==> src/rtl/bcd_pkg.sv <==
// ============================================================================
//  Module      : bcd_pkg
//  Description : Shared FSM state encoding and default sizing constants for
//                the BCD-to-binary converter.
//  Revision    : 1.0 - initial release
// ============================================================================
`default_nettype none

package bcd_pkg;

    // Default number of BCD digits and the matching binary result width
    localparam int c_DEFAULT_DIGITS = 4;
    localparam int c_DEFAULT_RES_W  = 14;

    // Converter control states
    typedef enum logic [1:0] {
        ST_IDLE = 2'd0,
        ST_RUN  = 2'd1,
        ST_DONE = 2'd2
    } state_t;

endpackage

`default_nettype wire

==> src/rtl/mul10_add.sv <==
// ============================================================================
//  Module      : mul10_add
//  Description : Combinational acc*10 + digit step built from shifts and
//                adds, truncated to RES_W bits.
//  Revision    : 1.0 - initial release
// ============================================================================
`default_nettype none

module mul10_add #(
    parameter int RES_W = 14
) (
    input  logic [RES_W-1:0] acc,
    input  logic [3:0]       digit,
    output logic [RES_W-1:0] result
);

    logic [RES_W-1:0] w_digit_ext;

    assign w_digit_ext = {{(RES_W-4){1'b0}}, digit};

    // acc*8 + acc*2 + digit; overflow wraps modulo 2^RES_W
    assign result = (acc << 3) + (acc << 1) + w_digit_ext;

endmodule

`default_nettype wire

==> src/rtl/bcd_to_bin.sv <==
// ============================================================================
//  Module      : bcd_to_bin
//  Description : Sequential BCD-to-binary converter, one digit per clock,
//                most significant digit first.
//                Optional feature macro: BCD_DIGIT_CHECK_EN (flags digits
//                above 9 and zeroes the result of such a conversion).
//  Revision    : 1.0 - initial release
// ============================================================================
`default_nettype none

module bcd_to_bin
    import bcd_pkg::*;
#(
    parameter int DIGITS = c_DEFAULT_DIGITS,
    parameter int RES_W  = c_DEFAULT_RES_W
) (
    input  logic                  clk,
    input  logic                  rst_n,
    input  logic                  start,
    input  logic [4*DIGITS-1:0]   bcd,
    output logic [RES_W-1:0]      binary,
    output logic                  done,
    output logic                  busy,
    output logic                  err
);

    localparam int c_CNT_W = (DIGITS > 1) ? $clog2(DIGITS) : 1;

    state_t               r_state;
    state_t               w_state_next;
    logic [4*DIGITS-1:0]  r_bcd;
    logic [RES_W-1:0]     r_acc;
    logic [RES_W-1:0]     r_binary;
    logic [RES_W-1:0]     w_next_acc;
    logic [c_CNT_W-1:0]   r_cnt;
    logic [3:0]           w_digit;
    logic                 w_last;

    // Select the digit addressed by the counter
    always_comb begin
        w_digit = 4'd0;
        for (int i = 0; i < DIGITS; i++) begin
            if (r_cnt == c_CNT_W'(i)) begin
                w_digit = r_bcd[4*i +: 4];
            end
        end
    end

    assign w_last = (r_cnt == '0);

    mul10_add #(
        .RES_W (RES_W)
    ) u_mul10_add (
        .acc    (r_acc),
        .digit  (w_digit),
        .result (w_next_acc)
    );

`ifdef BCD_DIGIT_CHECK_EN
    logic r_flag;
    logic r_err;
    logic w_bad;
    logic w_flag_final;

    assign w_bad        = (w_digit > 4'd9);
    assign w_flag_final = r_flag | w_bad;
    assign err          = r_err;
`else
    assign err = 1'b0;
`endif

    assign binary = r_binary;

    // State register
    always_ff @(posedge clk or negedge rst_n) begin
        if (!rst_n) begin
            r_state <= ST_IDLE;
        end else begin
            r_state <= w_state_next;
        end
    end

    // Next-state logic: start only matters in IDLE
    always_comb begin
        w_state_next = r_state;
        case (r_state)
            ST_IDLE: w_state_next = start  ? ST_RUN  : ST_IDLE;
            ST_RUN:  w_state_next = w_last ? ST_DONE : ST_RUN;
            ST_DONE: w_state_next = ST_IDLE;
            default: w_state_next = ST_IDLE;
        endcase
    end

    // Status outputs decoded from the state
    always_comb begin
        done = (r_state == ST_DONE);
        busy = (r_state != ST_IDLE);
    end

    // Datapath: latch operand, accumulate digits, register the result
    always_ff @(posedge clk or negedge rst_n) begin
        if (!rst_n) begin
            r_bcd    <= '0;
            r_acc    <= '0;
            r_cnt    <= '0;
            r_binary <= '0;
`ifdef BCD_DIGIT_CHECK_EN
            r_flag   <= 1'b0;
            r_err    <= 1'b0;
`endif
        end else begin
            case (r_state)
                ST_IDLE: begin
                    if (start) begin
                        r_bcd  <= bcd;
                        r_acc  <= '0;
                        r_cnt  <= c_CNT_W'(DIGITS - 1);
`ifdef BCD_DIGIT_CHECK_EN
                        r_flag <= 1'b0;
                        r_err  <= 1'b0;
`endif
                    end
                end
                ST_RUN: begin
                    r_acc <= w_next_acc;
                    r_cnt <= r_cnt - c_CNT_W'(1);
`ifdef BCD_DIGIT_CHECK_EN
                    r_flag <= w_flag_final;
                    if (w_last) begin
                        r_binary <= w_flag_final ? '0 : w_next_acc;
                        r_err    <= w_flag_final;
                    end
`else
                    if (w_last) begin
                        r_binary <= w_next_acc;
                    end
`endif
                end
                default: ;
            endcase
        end
    end

endmodule

`default_nettype wire

==> config.mk <==
export PLATFORM = ihp-sg13g2
export DESIGN_NAME = bcd_to_bin
export DESIGN_NICKNAME = d
export VERILOG_FILES = /design/src/rtl/bcd_pkg.sv /design/src/rtl/mul10_add.sv /design/src/rtl/bcd_to_bin.sv
export SDC_FILE = /design/constraint.sdc
export NUM_CORES = 1
export LEC_CHECK = 0
export BUFFER_PORTS_ARGS = -buffer_cell sg13g2_buf_4
export CELL_PAD_IN_SITES_DETAIL_PLACEMENT = 0
export CELL_PAD_IN_SITES_GLOBAL_PLACEMENT = 2
export CORE_MARGIN = 20
export CORE_UTILIZATION = 40
export DETAILED_ROUTE_END_ITERATION = 6
export GPL_ROUTABILITY_DRIVEN = 1
export GPL_TIMING_DRIVEN = 1
export PLACE_DENSITY = 0.89
export SYNTH_ARGS = -nofsm -noshare
export SYNTH_HDL_FRONTEND = slang
export SYNTH_HIERARCHICAL = 1
export SYNTH_SLANG_ARGS = --single-unit
==> constraint.sdc <==
create_clock -name clk -period 2.4 [get_ports clk]
set_clock_uncertainty 0.15 [all_clocks]
set_input_delay 0.12 -clock clk [delete_from_list [all_inputs] [get_ports clk]]
set_output_delay 0.12 -clock clk [all_outputs]
set_load 0.03 [all_outputs]
==> ihp-sg13g2_excerpts/config.mk <==
# Excerpt of ihp-sg13g2/config.mk
# The design's config.mk overrides what is set with ?=.
export DONT_USE_CELLS += \
sg13g2_lgcp_1 \
sg13g2_sighold \
sg13g2_slgcp_1 \
sg13g2_dfrbp_2
export MIN_ROUTING_LAYER    ?= Metal2
export MAX_ROUTING_LAYER    ?= Metal5
==> ihp-sg13g2_excerpts/tech.lef <==
# Excerpt of ihp-sg13g2/lef/sg13g2_tech.lef
LAYER Metal2
  TYPE ROUTING ;
  DIRECTION VERTICAL ;
  PITCH 0.48 ;
  WIDTH 0.20 ;
END Metal2
LAYER Metal3
  TYPE ROUTING ;
  DIRECTION HORIZONTAL ;
  PITCH 0.42 ;
  WIDTH 0.20 ;
END Metal3
LAYER Metal4
  TYPE ROUTING ;
  DIRECTION VERTICAL ;
  PITCH 0.48 ;
  WIDTH 0.20 ;
END Metal4
LAYER Metal5
  TYPE ROUTING ;
  DIRECTION HORIZONTAL ;
  PITCH 0.42 ;
  WIDTH 0.20 ;
END Metal5
# Excerpt of ihp-sg13g2/lef/sg13g2_stdcell.lef
SITE CoreSite
  CLASS CORE ;
  SIZE 0.48 BY 3.78 ;
END CoreSite
==> ihp-sg13g2_excerpts/setRC.tcl <==
# Excerpt of ihp-sg13g2/setRC.tcl
# Resistance in kohm and capacitance in pF, per um of wire. Final timing uses extracted values instead.
set_layer_rc -layer Metal2 -resistance 2.53519E-03 -capacitance 1.69121E-04
set_layer_rc -layer Metal3 -resistance 1.54329E-03 -capacitance 1.82832E-04
set_layer_rc -layer Metal4 -resistance 6.31424E-04 -capacitance 1.66454E-04
set_layer_rc -layer Metal5 -resistance 6.84051E-04 -capacitance 8.57431E-05
set_wire_rc -signal -resistance 2.07259E-03 -capacitance 1.73072E-04
set_wire_rc -clock -resistance 2.48603E-03 -capacitance 1.44812E-04
==> ihp-sg13g2_excerpts/cells.lib <==
/* Parts of the Liberty data used for synthesis and timing (excerpt, values as in the source). It
   holds, for a selection of cell families, the type with the most instances after synthesis of run
   1. Some cells of the worst setup path after synthesis of run 1 are included. Delay tables are
   given for some arcs of that path. Of an arc's conditions, only those that set its delay on the
   path are kept. Further tables are examples, with their first few index points only. Other cells,
   attributes and tables are omitted. */
/* ihp-sg13g2/lib/sg13g2_stdcell_typ_1p20V_25C.lib */
library (sg13g2_stdcell_typ_1p20V_25C) {
  delay_model : table_lookup;
  capacitive_load_unit (1,pf);
  leakage_power_unit : "1pW";
  time_unit : "1ns";
  voltage_unit : "1V";
  nom_temperature : 25;
  nom_voltage : 1.2;
  operating_conditions (sg13g2_stdcell_typ_1p20V_25C) {
    process : 1;
    temperature : 25;
    voltage : 1.2;
  }
  lu_table_template (TIMING_DELAY_7x7ds1) {
    variable_1 : input_net_transition;
    variable_2 : total_output_net_capacitance;
  }
  power_lut_template (passive_POWER_7x1ds1) {
    variable_1 : input_transition_time;
  }
  cell (sg13g2_a21o_1) {
    area : 12.7008;
    pin (X) {
      direction : "output";
      function : "((A1*A2)+B1)";
      timing () {
        related_pin : "B1";
        timing_sense : positive_unate;
        timing_type : combinational;
        when : "(A1 * !A2)";
        cell_rise (TIMING_DELAY_7x7ds1) {
          index_1 ("0.0186, 0.0966, 0.174, 0.3294, 0.6408, 1.263, 2.5074");
          index_2 ("0.001, 0.0234, 0.039, 0.0648, 0.108, 0.18, 0.3");
          values ( \
            "0.0528939, 0.119182, 0.162454, 0.234033, 0.353477, 0.552233, 0.883901", \
            "0.0869486, 0.154797, 0.198204, 0.269648, 0.389098, 0.588219, 0.919637", \
            "0.1082, 0.178382, 0.221807, 0.293328, 0.412742, 0.611809, 0.94361", \
            "0.137853, 0.21279, 0.256154, 0.327663, 0.447181, 0.64617, 0.977618", \
            "0.178423, 0.263195, 0.306937, 0.377996, 0.497731, 0.696729, 1.02797", \
            "0.22932, 0.331993, 0.376173, 0.446838, 0.56613, 0.765371, 1.09687", \
            "0.294517, 0.42102, 0.470715, 0.5439, 0.663556, 0.86313, 1.19448" \
          );
        }
      }
    }
    pin (A1) {
      direction : "input";
      capacitance : 0.00271758;
    }
    pin (A2) {
      direction : "input";
      capacitance : 0.00280734;
    }
    pin (B1) {
      direction : "input";
      capacitance : 0.00263163;
    }
  }
  cell (sg13g2_buf_4) {
    area : 14.5152;
    pin (X) {
      direction : "output";
      function : "A";
      timing () {
        related_pin : "A";
        timing_sense : positive_unate;
        timing_type : combinational;
        cell_rise (TIMING_DELAY_7x7ds1) {
          index_1 ("0.0186, 0.0966, 0.174, 0.3294, 0.6408, 1.263, 2.5074");
          index_2 ("0.001, 0.0936, 0.156, 0.2592, 0.432, 0.72, 1.2");
          values ( \
            "0.0708627, 0.146472, 0.190494, 0.262318, 0.382614, 0.582578, 0.915767", \
            "0.112562, 0.189354, 0.233147, 0.305124, 0.425221, 0.625319, 0.958699", \
            "0.142069, 0.221334, 0.264958, 0.336668, 0.456993, 0.657009, 0.989728", \
            "0.186016, 0.270647, 0.313167, 0.384914, 0.504516, 0.704125, 1.03711", \
            "0.250398, 0.343617, 0.387176, 0.458528, 0.576566, 0.774763, 1.10751", \
            "0.343592, 0.452729, 0.497676, 0.567669, 0.685707, 0.882699, 1.21466", \
            "0.476174, 0.609273, 0.659483, 0.731131, 0.84833, 1.04444, 1.3752" \
          );
        }
      }
    }
    pin (A) {
      direction : "input";
      capacitance : 0.00370215;
    }
  }
  cell (sg13g2_dfrbpq_1) {
    area : 48.9888;
    cell_leakage_power : 510.516;
    pin (Q) {
      direction : "output";
      function : "IQ";
      timing () {
        related_pin : "CLK";
        timing_sense : non_unate;
        timing_type : rising_edge;
        cell_rise (TIMING_DELAY_7x7ds1) {
          index_1 ("0.0186, 0.0966, 0.174, 0.3294, 0.6408, 1.263, 2.5074");
          index_2 ("0.001, 0.0234, 0.039, 0.0648, 0.108, 0.18, 0.3");
          values ( \
            "0.156312, 0.221556, 0.264872, 0.336742, 0.456284, 0.655461, 0.98727", \
            "0.193883, 0.259702, 0.303134, 0.374646, 0.494267, 0.693571, 1.02603", \
            "0.219552, 0.28525, 0.328671, 0.400172, 0.519756, 0.718981, 1.05283", \
            "0.258003, 0.323679, 0.367198, 0.438686, 0.558207, 0.75734, 1.0894", \
            "0.313349, 0.378983, 0.422406, 0.494019, 0.613563, 0.812697, 1.14462", \
            "0.389671, 0.455303, 0.498808, 0.570266, 0.689911, 0.889149, 1.22102", \
            "0.492522, 0.55849, 0.601935, 0.673454, 0.793027, 0.992345, 1.32417" \
          );
        }
      }
    }
    pin (CLK) {
      direction : "input";
      capacitance : 0.00276968;
      internal_power () {
        rise_power (passive_POWER_7x1ds1) {
          index_1 ("0.0186, 0.0966, 0.174");
          values ( \
            "0.0110468, 0.0106605, 0.0106869" \
          );
        }
      }
    }
    pin (D) {
      direction : "input";
      capacitance : 0.00141962;
    }
    pin (RESET_B) {
      direction : "input";
      capacitance : 0.00508666;
    }
    ff (IQ,IQN) {
      clear : "RESET_B'";
      clocked_on : "CLK";
      next_state : "D";
    }
  }
  cell (sg13g2_mux2_1) {
    area : 18.144;
    cell_leakage_power : 246.339;
    pin (X) {
      direction : "output";
      function : "(!S*A0)+(S*A1)";
    }
    pin (A0) {
      direction : "input";
      capacitance : 0.00278055;
    }
    pin (A1) {
      direction : "input";
      capacitance : 0.00288461;
    }
    pin (S) {
      direction : "input";
      capacitance : 0.00505031;
    }
  }
  cell (sg13g2_nand2_1) {
    area : 7.2576;
    cell_leakage_power : 81.2456;
    pin (Y) {
      direction : "output";
      function : "!(A*B)";
    }
    pin (A) {
      direction : "input";
      capacitance : 0.00288593;
    }
    pin (B) {
      direction : "input";
      capacitance : 0.00297812;
    }
  }
  cell (sg13g2_xnor2_1) {
    area : 14.5152;
    cell_leakage_power : 194.767;
    pin (Y) {
      direction : "output";
      function : "!(A^B)";
    }
    pin (A) {
      direction : "input";
      capacitance : 0.00562179;
    }
    pin (B) {
      direction : "input";
      capacitance : 0.00508831;
    }
  }
}
Use of the excerpt's cells after synthesis of run 1
- cells by type (library cell ; count ; total area (µm²)):
    dfrbpq_1 ; 48 ; 2351.5
    mux2_1 ; 33 ; 598.8
    nand2_1 ; 25 ; 181.4
    xnor2_1 ; 23 ; 333.8
    a21o_1 ; 17 ; 215.9
    buf_4 ; 5 ; 72.6
    other types (27) ; 178 ; 1816.1
    all cells ; 329 ; 5570.1

Worst setup path after synthesis of run 1, arc by arc
Ideal clock, no wire load.
- path kind: reg2reg
- launch clock arrival: 0.0000 ns
- arc by arc (library cell ; timing arc ; transitions ; slew at the input (ns) ; fanout ; load capacitance (pF) ; cell delay (ns) ; arrival at the output (ns)):
    dfrbpq_1 ; CLK to Q ; rise to rise ; 0.0000 ; 1 ; 0.0039 ; 0.1557 ; 0.1557
    buf_4 ; A to X ; rise to rise ; 0.0281 ; 7 ; 0.0380 ; 0.1062 ; 0.2619
    mux4_1 ; S0 to X ; rise to fall ; 0.0545 ; 7 ; 0.0230 ; 0.2926 ; 0.5545
    nor3_1 ; A to Y ; fall to rise ; 0.0997 ; 1 ; 0.0035 ; 0.1256 ; 0.6801
    o21ai_1 ; A2 to Y ; rise to fall ; 0.0940 ; 1 ; 0.0030 ; 0.0712 ; 0.7513
    a221oi_1 ; A1 to Y ; fall to rise ; 0.0418 ; 3 ; 0.0098 ; 0.1944 ; 0.9457
    o21ai_1 ; A2 to Y ; rise to fall ; 0.1905 ; 4 ; 0.0135 ; 0.1469 ; 1.0926
    or4_1 ; B to X ; fall to fall ; 0.1058 ; 1 ; 0.0028 ; 0.2174 ; 1.3100
    nand3_1 ; A to Y ; fall to rise ; 0.0418 ; 1 ; 0.0051 ; 0.0454 ; 1.3554
    xnor2_1 ; B to Y ; rise to rise ; 0.0470 ; 2 ; 0.0054 ; 0.0930 ; 1.4483
    and2_1 ; A to X ; rise to rise ; 0.0814 ; 1 ; 0.0027 ; 0.0975 ; 1.5458
    a21o_1 ; B1 to X ; rise to rise ; 0.0275 ; 1 ; 0.0014 ; 0.0580 ; 1.6038
- arrival: 1.6038 ns
- data required time: 2.1330 ns
- setup slack: 0.5292 ns

==> reports/metrics.yaml, run 1 <==
timing:
  timing.setup.tns_ps: 0
  clock.fmax_ghz: 0.459
  worstMarginPinSlew_ps: 250
  slew_violations: 0
  fin_crit_sh_pct: 90.8
  grt_setup_unrepaired: "false"
  drv_fanout: 0
  hold_viol: 0
  relSlewSlack_pct: 90.0
  setup_viol: 0
  min_period_ps: 2180
routing:
  avgViaCountPerCell: 6.12
  drc: 0
  wl_per_cell_um: 25.5
  drt_iter0_drc: 159
  ant_nets: 0
  firstDrtPassIters: 4
  wl_metal3_um: 4320
  vias: 2418
  wl_metal2_um: 5590
  dr_wl_metal4_um: 138
  drt_wl_total_um: 10100
final_layout:
  drive_gt1_share_pct: 11.6
  mostFrequentLayoutCell: "dfrbpq_1"
  n_antenna_cell: 0
  fin_nets: 415
  area_growth_pct: 15.2
  n_fill_cell: 758
  final_cell_mix: "47 x dfrbpq_1, 43 x buf_4, 34 x buf_1, 33 x mux2_1, 25 x nand2_1"
  instances_no_fill: 395
min_path:
  hold_class: "input port to register"
  min_to: "r_cnt[0]"
  min_from: "start"
  min_path_cells: 3
worst_setup_path:
  critPathMaxFanout: 7
  end_kind: "register"
  arrival_ps: 2140
  r2r_cells: 10
  worst-setup-path-type: "register to register"
  r2r-end: "r_acc[11]"
  worstSetupStartpointType: "register"
  crit_required_ps: 2360
  rrSetupSlack_ps: 220
  r2r_start: "r_cnt[1]"
clock_tree:
  cts.sinks: 47
  cts-buffers-inserted: 9
  htree_levels: 3
  clock_latency_ps: 230
  path_clk_slew_ps: 40
  ctsRootBufferMaster: "buf_4"
  cts_tree: "built"
  clock_path_buffers: 2
floorplan:
  die_w_um: 157
  placementRows: 30
  nWellTaps: 0
  io_pins: 36
  fp.coreArea_mm2: 0.0132
  start_util_pct: 41.6
  die_area_mm2: 0.0247
  die_y_um: 157
synth:
  synth_area_mm2: 0.00550
  post_synth_inst_count: 326
  syn_nets: 345
  ys_warn_count: 4
  syn_area_per_cell_um2: 16.9
global_route:
  overflow: 0
  grt_max_degree: 9
  grt_pass1_vias: 2573
  grt_pass1_wl_um: 16000
  antenna_found_initial: 0
  gr-usage-all-layers_pct: 5.70
placed_design:
  dp.cells: 368
  io_buffers: 34
  dp.final_hpwl_um: 7680
  gp_congestion: 0.510
status:
  status: "finished, final reports clean"
job:
  cap_violations: 0
==> area by class of cell <==
cell class | instances | area (um^2) | area share, %
Clock buffer | 9 | 131 | 2.06
Clock inverter | 1 | 5.44 | 0.0859
Inverter | 11 | 59.9 | 0.945
Multi-Input combinational cell | 241 | 2810 | 44.4
Sequential cell | 47 | 2300 | 36.3
Tie cell | 1 | 7.26 | 0.115
Timing Repair Buffer | 85 | 1020 | 16.1
==> registers in the layout, indices dropped and copies added, names as in the netlist <==
name	count
r_cnt	2
binary	14
r_acc	13
r_bcd	16
r_state	2
==> how the worst max path moves through the flow <==
stage | startpoint | endpoint | slack [ps] | cells past startpoint
2_1_floorplan | r_cnt[1] | r_acc[11] | 530 | 11
3_3_place_gp | r_cnt[1] | r_acc[11] | 300 | 10
3_5_place_dp | r_cnt[1] | r_acc[11] | 260 | 10
4_1_cts | r_cnt[1] | r_acc[11] | 230 | 10
5_1_grt | r_cnt[1] | r_acc[11] | 40 | 10
6_report | r_cnt[1] | r_acc[11] | 220 | 10
==> stage by stage <==
| step | setup slack, ps | cell area, um^2 | hold WS, ps | utilization [%] |
|---|---|---|---|---|
| global route | 39.4 | 6340 | 114 | 47.9 |
| finish | 220 | 6340 | 112 | 47.9 |
| detailed placement | 264 | 5920 | 159 | 44.8 |
| floorplan | 529 | 5500 | 67.0 | - |
| CTS | 228 | 6340 | 120 | 47.9 |
| global placement | 304 | 5920 | 148 | 44.8 |
==> layer usage <==
metal	up-vias	track usage (%)	part of all wire [%]
Metal5	-	0	0
Metal4	0	0.150	1.4
Metal3	25	8.70	43
Metal2	1110	14.7	56
Metal1	1283	-	-
==> what timing repair did <==
| action | CTS | global route |
|---|---|---|
| setup buffers | 0 | 0 |
| hold endpoints to repair | 19 | 0 |
| hold buffers | 17 | 0 |
| gates resized for setup | 0 | 0 |
==> critical path, cell delays in order (launching register included) <==
cell	delay, ps
dfrbpq_1	300
mux4_1	360
nor3_1	140
o21ai_1	80
a221oi_1	240
o21ai_1	190
or4_1	240
nand3_1	60
xnor2_1	120
and2_1	120
a21o_1	70
Power of run 1 is not shown: default switching activity piles up to over one toggle a cycle in this logic, so the estimate is an artifact.
==> run 2: changes to the inputs <==
Settings changed: CORE_UTILIZATION 40 to 39, PLACE_DENSITY 0.89 to 0.9, SYNTH_HIERARCHICAL 1 to not set.
==> run 2 against run 1 <==
Against the previous run:
- register-to-register slack improved by 110 ps
- utilization fell by 1.2 points
- first-iteration DRC count decreased by 41%
- non-clock buffer count up 2
- highest routed layer unchanged
==> reports/metrics.yaml, run 2 <==
status:
  status: "finished, final reports clean"
global_route:
  grt.metal4_usage_pct: 0  # -0.15 points
  busiest_layer: "Metal2"
  antenna_found_initial: 0  # unchanged
  overflow: 0  # unchanged
  grt_pass1_wl_um: 17800  # +11%
  grt_max_degree: 9  # unchanged
  use_metal3_pct: 10.2  # +1.5 points
  grtUsagemetal2_pct: 13.2  # -1.5 points
  grt_pass1_vias: 2970  # +15%
  gr-usage-all-layers_pct: 5.77  # +0.073 points
synth:
  yosysTopAreaCellShare_pct: 39.5
  ys_warn_count: 1  # -3
  post_synth_inst_count: 389  # +19%
  synth_cell_types: 28
  synth_area_mm2: 0.00583  # +6.0%
  synth_comb_area_leader: "simple AND/OR/NAND/NOR gates"
  synth_xor_area_share_pct: 7.22
  synth_compound_gate_area_share_pct: 17.1
  syn_nets: 408  # +18%
  synth_common_cells: "60 x o21ai_1, 51 x nand2_1, 47 x dfrbpq_1"
  syn_area_per_cell_um2: 15.0  # -11%
  synth-seq-area-share_pct: 39.5
  synth_area_leaders: "dfrbpq_1 39%, o21ai_1 9.3%, mux2_1 6.5%"
  synth_mux_area_share_pct: 9.15
  yosys.cell_count.top_type: "o21ai_1"
  synth_area_leader_cell: "dfrbpq_1"
  synthSimpleGateAreaFrac_pct: 19.9
  ys.flop_type: "dfrbpq_1"
  synth_seq_cells: 47
min_path:
  min_to: "r_state[0]"
  min_path_cells: 4  # +1
  min_from: "start"
  hold_class: "input port to register"
clock_tree:
  cts_tree: "built"
  ctsResizeCount: 0  # unchanged
  clock_path_buffers: 2  # unchanged
  path_clk_slew_ps: 50  # about the same
  cts_setup_buffers: 0  # unchanged
  ctsRootBufferMaster: "buf_4"
  clock_latency_ps: 230  # about the same
  hold_buffers: 17  # unchanged
  cts-buffers-inserted: 9  # unchanged
  htree_levels: 3  # unchanged
  cts.sinks: 47  # unchanged
final_layout:
  area_growth_pct: 14.4
  fin_util_pct: 46.7  # -1.2 points
  seq_area_mm2: 0.00230  # unchanged
  instances_no_fill: 450  # +14%
  final_cell_mix: "60 x o21ai_1, 51 x nand2_1, 47 x dfrbpq_1, 43 x buf_4, 34 x buf_1"
  n_antenna_cell: 0  # unchanged
  n_fill_cell: 840  # +11%
  largest_reg_flops: 16  # unchanged
  largest-register: "r_bcd"
  drive_gt1_share_pct: 10.0  # -1.6 points
  fin_nets: 470  # +13%
  multi_input_area_mm2: 0.00311  # +11%
  finalInstanceArea_mm2: 0.00667  # +5.2%
  mostFrequentLayoutCell: "o21ai_1"
worst_setup_path:
  r2r_cells: 8  # -2
  worst-setup-path-type: "register to register"
  crit_required_ps: 2350  # about the same
  end_kind: "register"
  arrival_ps: 2020  # -120 ps
  critPathMaxFanout: 7  # unchanged
  r2r_start: "r_cnt[0]"
  crit_chain: "mux4_1 > xnor2_1 > and2_1 > a22oi_1 > o21ai_1 > nand3_1 > xnor2_1 > o21ai_1"
  crit_slowest_cell: "mux4_1"
  worstSetupStartpointType: "register"
  crit_path_max_incr_delay_ps: 360  # about the same
  r2r-end: "binary[11]"
  rrSetupSlack_ps: 330  # +110 ps
pwr:
  power_density_mw_per_mm2: 650
  power.leakage_nw: 516
  max-vdd-ir-drop_mv: 6.36
routing:
  drt_iter0_drc: 94  # -41%
  wl_per_cell_um: 24.0  # -5.9%
  firstDrtPassIters: 4  # unchanged
  avgViaCountPerCell: 6.22  # +1.5%
  wl_metal3_um: 5220  # +21%
  ant_nets: 0  # unchanged
  wl_metal2_um: 5330  # -4.7%
  drc: 0  # unchanged
  vias: 2797  # +16%
  dr_wl_metal4_um: 232  # +68%
  drt_wl_total_um: 10800  # +7.2%
timing:
  grt_setup_unrepaired: "false"
  clock.fmax_ghz: 0.482  # +5.2%
  worstMarginPinSlew_ps: 386  # +136 ps
  drv_fanout: 0  # unchanged
  min_period_ps: 2070  # -107 ps
  relSlewSlack_pct: 84.6  # -5.4 points
  hold_viol: 0  # unchanged
  setup_viol: 0  # unchanged
  fin_crit_sh_pct: 86.4  # -4.5 points
  slew_violations: 0  # unchanged
  timing.setup.tns_ps: 0  # unchanged
floorplan:
  placementRows: 31  # +3.3%
  die_w_um: 162  # +3.2%
  fp.coreArea_mm2: 0.0143  # +8.0%
  nWellTaps: 0  # unchanged
  start_util_pct: 40.8  # -0.77 points
  die_area_mm2: 0.0263  # +6.5%
  io_pins: 36  # unchanged
  die_y_um: 162  # +3.2%
placed_design:
  dp.final_hpwl_um: 8630  # +12%
  dp.cells: 423  # +15%
  gp_congestion: 0.514  # +0.63%
  io_buffers: 34  # unchanged
  place_area_mm2: 0.00626  # +5.6%
job:
  cap_violations: 0  # unchanged
## run 2: cell count changes in the layout (fill, tap and decap cells not counted), moves of 5 or more
cell / previous run / this run
a21o_1: 16 / 11
a22oi_1: 3 / 11
and2_1: 20 / 10
mux2_1: 33 / 21
nand2_1: 25 / 51
nand4_1: 3 / 9
nor2_1: 17 / 22
nor2b_1: 6 / 12
nor3_1: 8 / 2
o21ai_1: 23 / 60
## run 2: cell type report
cell class	instances	area share (%)
tie	1	0.109
inverter	14	1.14
sequential	47	34.5
multi-input combinational	291	46.7
clock inverter	1	0.0816
clock buffer	9	1.96
timing repair buffer	87	15.5
## run 2: per-stage QoR
| stage | power [mW] | setup slack (ps) | hold WS [ps] |
|---|---|---|---|
| 4_1_cts | 4.35 | 345 | 9.85 |
| 2_1_floorplan | 3.51 | 747 | 67.0 |
| 3_3_place_gp | 4.01 | 408 | 128 |
| 5_1_grt | 4.64 | 203 | 19.9 |
| 3_5_place_dp | 4.02 | 381 | 133 |
| 6_report | 4.33 | 327 | 14.6 |
## run 2: routing by layer
metal	part of all wire (%)	vias to the layer above
Metal3	48	47
Metal1	-	1485
Metal2	49	1265
Metal4	2.2	0
Metal5	0	-
## run 2: cell families (layout without fill, tap and decap cells)
logic type / Yosys count / count (layout)
xor+xnor: 29 / 29
compound gates: 100 / 100
mux: 25 / 25
simple gates: 137 / 137
flops: 47 / 47
buf+inv: 50 / 111
other cells: 1 / 1
## run 2: worst max-delay path by stage
stage          startpoint          to  depth (start not counted)
2_1_floorplan    r_cnt[0]    r_acc[8]                         10
3_3_place_gp     r_cnt[0]  binary[11]                          8
3_5_place_dp     r_cnt[0]  binary[11]                          8
4_1_cts          r_cnt[0]   r_acc[11]                          8
5_1_grt          r_cnt[0]   binary[8]                          9
6_report         r_cnt[0]  binary[11]                          8
## run 2: power breakdown
group          internal (mW)  switching, mW
sequential              1.60          0.188
combinational          0.977           1.27
clock                  0.139          0.161
## run 2: critical path, delay by kind of cell (launching register included)
kind / cells / cell delay (ps)
XOR/XNOR: 2 / 320
AND/OR/NAND/NOR: 2 / 270
multiplexers: 1 / 360
flip-flops: 1 / 260
AO/OA/AOI/OAI: 3 / 580
(Power assumes the default switching activity.)
==> run 3: changes to the inputs <==
Settings changed: CELL_PAD_IN_SITES_DETAIL_PLACEMENT 0 to 1, CELL_PAD_IN_SITES_GLOBAL_PLACEMENT 2 to 1, CORE_UTILIZATION 39 to 47.
==> run 3 against run 2 <==
Against the previous run:
- clock-buffer cell count did not move
- critical path depth did not move
- utilization rose by 10 points
- wire length rose by 42%
- clock power rose by 4%
- first-iteration DRC count rose by 140%
- sequential cell count did not move
- global-route usage rose by 3.3 points
- combinational power rose by 8%
- non-clock buffer count did not move
==> reports/metrics.yaml, run 3 (synthesis gave the netlist of run 2 again) <==
timing:
  timing.setup.tns_ps: 0  # unchanged
  setup_viol: 0  # unchanged
  relSlewSlack_pct: 81.9  # -2.8 points
  finalWorstSetupSlack_ps: 203  # -124 ps
  min_period_ps: 2200  # +124 ps
  grt_setup_unrepaired: "false"
  fin_crit_sh_pct: 91.6  # +5.2 points
  clock.fmax_ghz: 0.455  # -5.7%
  hold_viol: 0  # unchanged
  slew_violations: 0  # unchanged
  drv_fanout: 0  # unchanged
  worstMarginPinSlew_ps: 455  # +69.0 ps
final_layout:
  largest_reg_flops: 16  # unchanged
  fin_util_pct: 56.8  # +10 points
  largest-register: "r_bcd"
  mostFrequentLayoutCell: "o21ai_1"
  final_cell_mix: "60 x o21ai_1, 51 x nand2_1, 47 x dfrbpq_1, 43 x buf_4, 35 x buf_1"
  n_antenna_cell: 0  # unchanged
  fin_nets: 470  # unchanged
  drive_gt1_share_pct: 9.78  # -0.22 points
  area_growth_pct: 14.4  # about the same
  n_fill_cell: 794  # -5.5%
pwr:
  power.leakage_nw: 308  # -40%
  power_density_mw_per_mm2: 690  # +6.1%
  max-vdd-ir-drop_mv: 5.61  # -12%
floorplan:
  die_w_um: 151  # -6.7%
  placementRows: 28  # -9.7%
  die_y_um: 151  # -6.7%
  die_area_mm2: 0.0229  # -13%
  start_util_pct: 49.7  # +8.9 points
  fp.coreArea_mm2: 0.0117  # -18%
  io_pins: 36  # unchanged
  nWellTaps: 0  # unchanged
global_route:
  overflow: 0  # unchanged
  grt_max_degree: 9  # unchanged
  antenna_found_initial: 0  # unchanged
  grt_pass1_wl_um: 23600  # +33%
  gr-usage-all-layers_pct: 9.06  # +3.3 points
  grt_pass1_vias: 3220  # +8.4%
clock_tree:
  ctsRootBufferMaster: "buf_4"
  htree_levels: 3  # unchanged
  cts-buffers-inserted: 9  # unchanged
  path_clk_slew_ps: 50  # about the same
  cts.sinks: 47  # unchanged
  clock_latency_ps: 230  # about the same
  cts_tree: "built"
  clock_path_buffers: 2  # unchanged
  ctsResizeCount: 0  # unchanged
worst_setup_path:
  arrival_ps: 2140  # +120 ps
  crit_chain: "mux4_1 > xnor2_1 > and2_1 > a22oi_1 > nor2_1 > o21ai_1 > xnor2_1 > o21ai_1"
  critical_path_buf_inv_count: 0  # unchanged
  crit_slowest_cell: "mux4_1"
  critPathMaxFanout: 7  # unchanged
  end_kind: "register"
  worst-setup-path-type: "register to register"
  crit_path_max_incr_delay_ps: 380  # +20 ps
  crit_required_ps: 2340  # about the same
  path_delay_family: "compound AO/OA/AOI/OAI gates"
  worstSetupStartpointType: "register"
routing:
  drt_wl_total_um: 15300  # +42%
  drt_iter0_drc: 224  # +140%
  ant_nets: 0  # unchanged
  avgViaCountPerCell: 7.12  # +15%
  vias: 3204  # +15%
  wl_per_cell_um: 34.0  # +42%
  firstDrtPassIters: 5  # +1
  drc: 0  # unchanged
job:
  cap_violations: 0  # unchanged
status:
  status: "finished, final reports clean"
min_path:
  hold_class: "register to register"
placed_design:
  io_buffers: 34  # unchanged
  gp_congestion: 0.507  # -1.2%
  dp_slack_ps: 333  # -47.6 ps
  dp.final_hpwl_um: 10200  # +18%
==> run 3: changes by cell type in the layout (fill, tap and decap cells not counted) <==
| cell | before | now |
|---|---|---|
| buf_1 | 34 | 35 |
| buf_2 | 2 | 1 |
==> run 3: repair_timing <==
item                                   in CTS  in global routing
setup endpoints to repair                   0                  0
setup buffers                               0                  0
hold buffers                               17                  0
endpoints found under the hold margin      19                  0
==> run 3: final cells by class <==
type	instances	area, um^2	share of cell area, %
clock buffers	9	131	1.96
clock inverters	1	5.44	0.0816
inverters	14	76.2	1.14
multi-input cells	291	3110	46.7
flip-flops and latches	47	2300	34.5
tie cells	1	7.26	0.109
repair buffers	87	1030	15.5
==> run 3: worst paths after layout <==
| check | slack (ps) | cells past startpoint | end | startpoint |
|---|---|---|---|---|
| worst max-delay path | 200 | 8 | r_acc[10] | r_cnt[0] |
| worst min-delay path | 150 | 2 | binary[11] | binary[11] |
| worst max register to register | 200 | 8 | r_acc[10] | r_cnt[0] |
| worst min register to register | 150 | 2 | binary[11] | binary[11] |
| max in group asynchronous | 1000 | 5 | r_bcd[14] | rst_n |
| min in group asynchronous | 320 | 2 | binary[0] | rst_n |
==> run 3: layer usage <==
metal / wire length, um / GRT usage (%) / vias to the layer above
Metal1: - / - / 1493
Metal2: 8140 / 25.1 / 1563
Metal3: 6090 / 12.1 / 148
Metal4: 1080 / 0.790 / 0
Metal5: 0 / 0 / -
==> run 3: tightest hold or removal path, delay by kind of cell (launching register included) <==
family / cells / cell delay [ps]
DFF: 1 / 200
and+or+nand+nor: 1 / 40
AOI/OAI and AO/OA: 1 / 40
==> run 3: power by group <==
group / total, mW / switching (mW) / internal, mW
combinational: 2.43 / 1.46 / 0.973
sequential: 1.85 / 0.249 / 1.60
clock: 0.313 / 0.174 / 0.139
==> run 3: through the flow <==
step / cell area [um^2] / total power, mW / std cells / hold slack, ps
floorplan: 5830 / 3.51 / 389 / 67.0
global placement: 6250 / 3.97 / 423 / 128
detailed placement: 6250 / 4.10 / 423 / 142
CTS: 6670 / 4.47 / 450 / 152
global route: 6670 / 4.85 / 450 / 159
finish: 6670 / 4.60 / 450 / 155
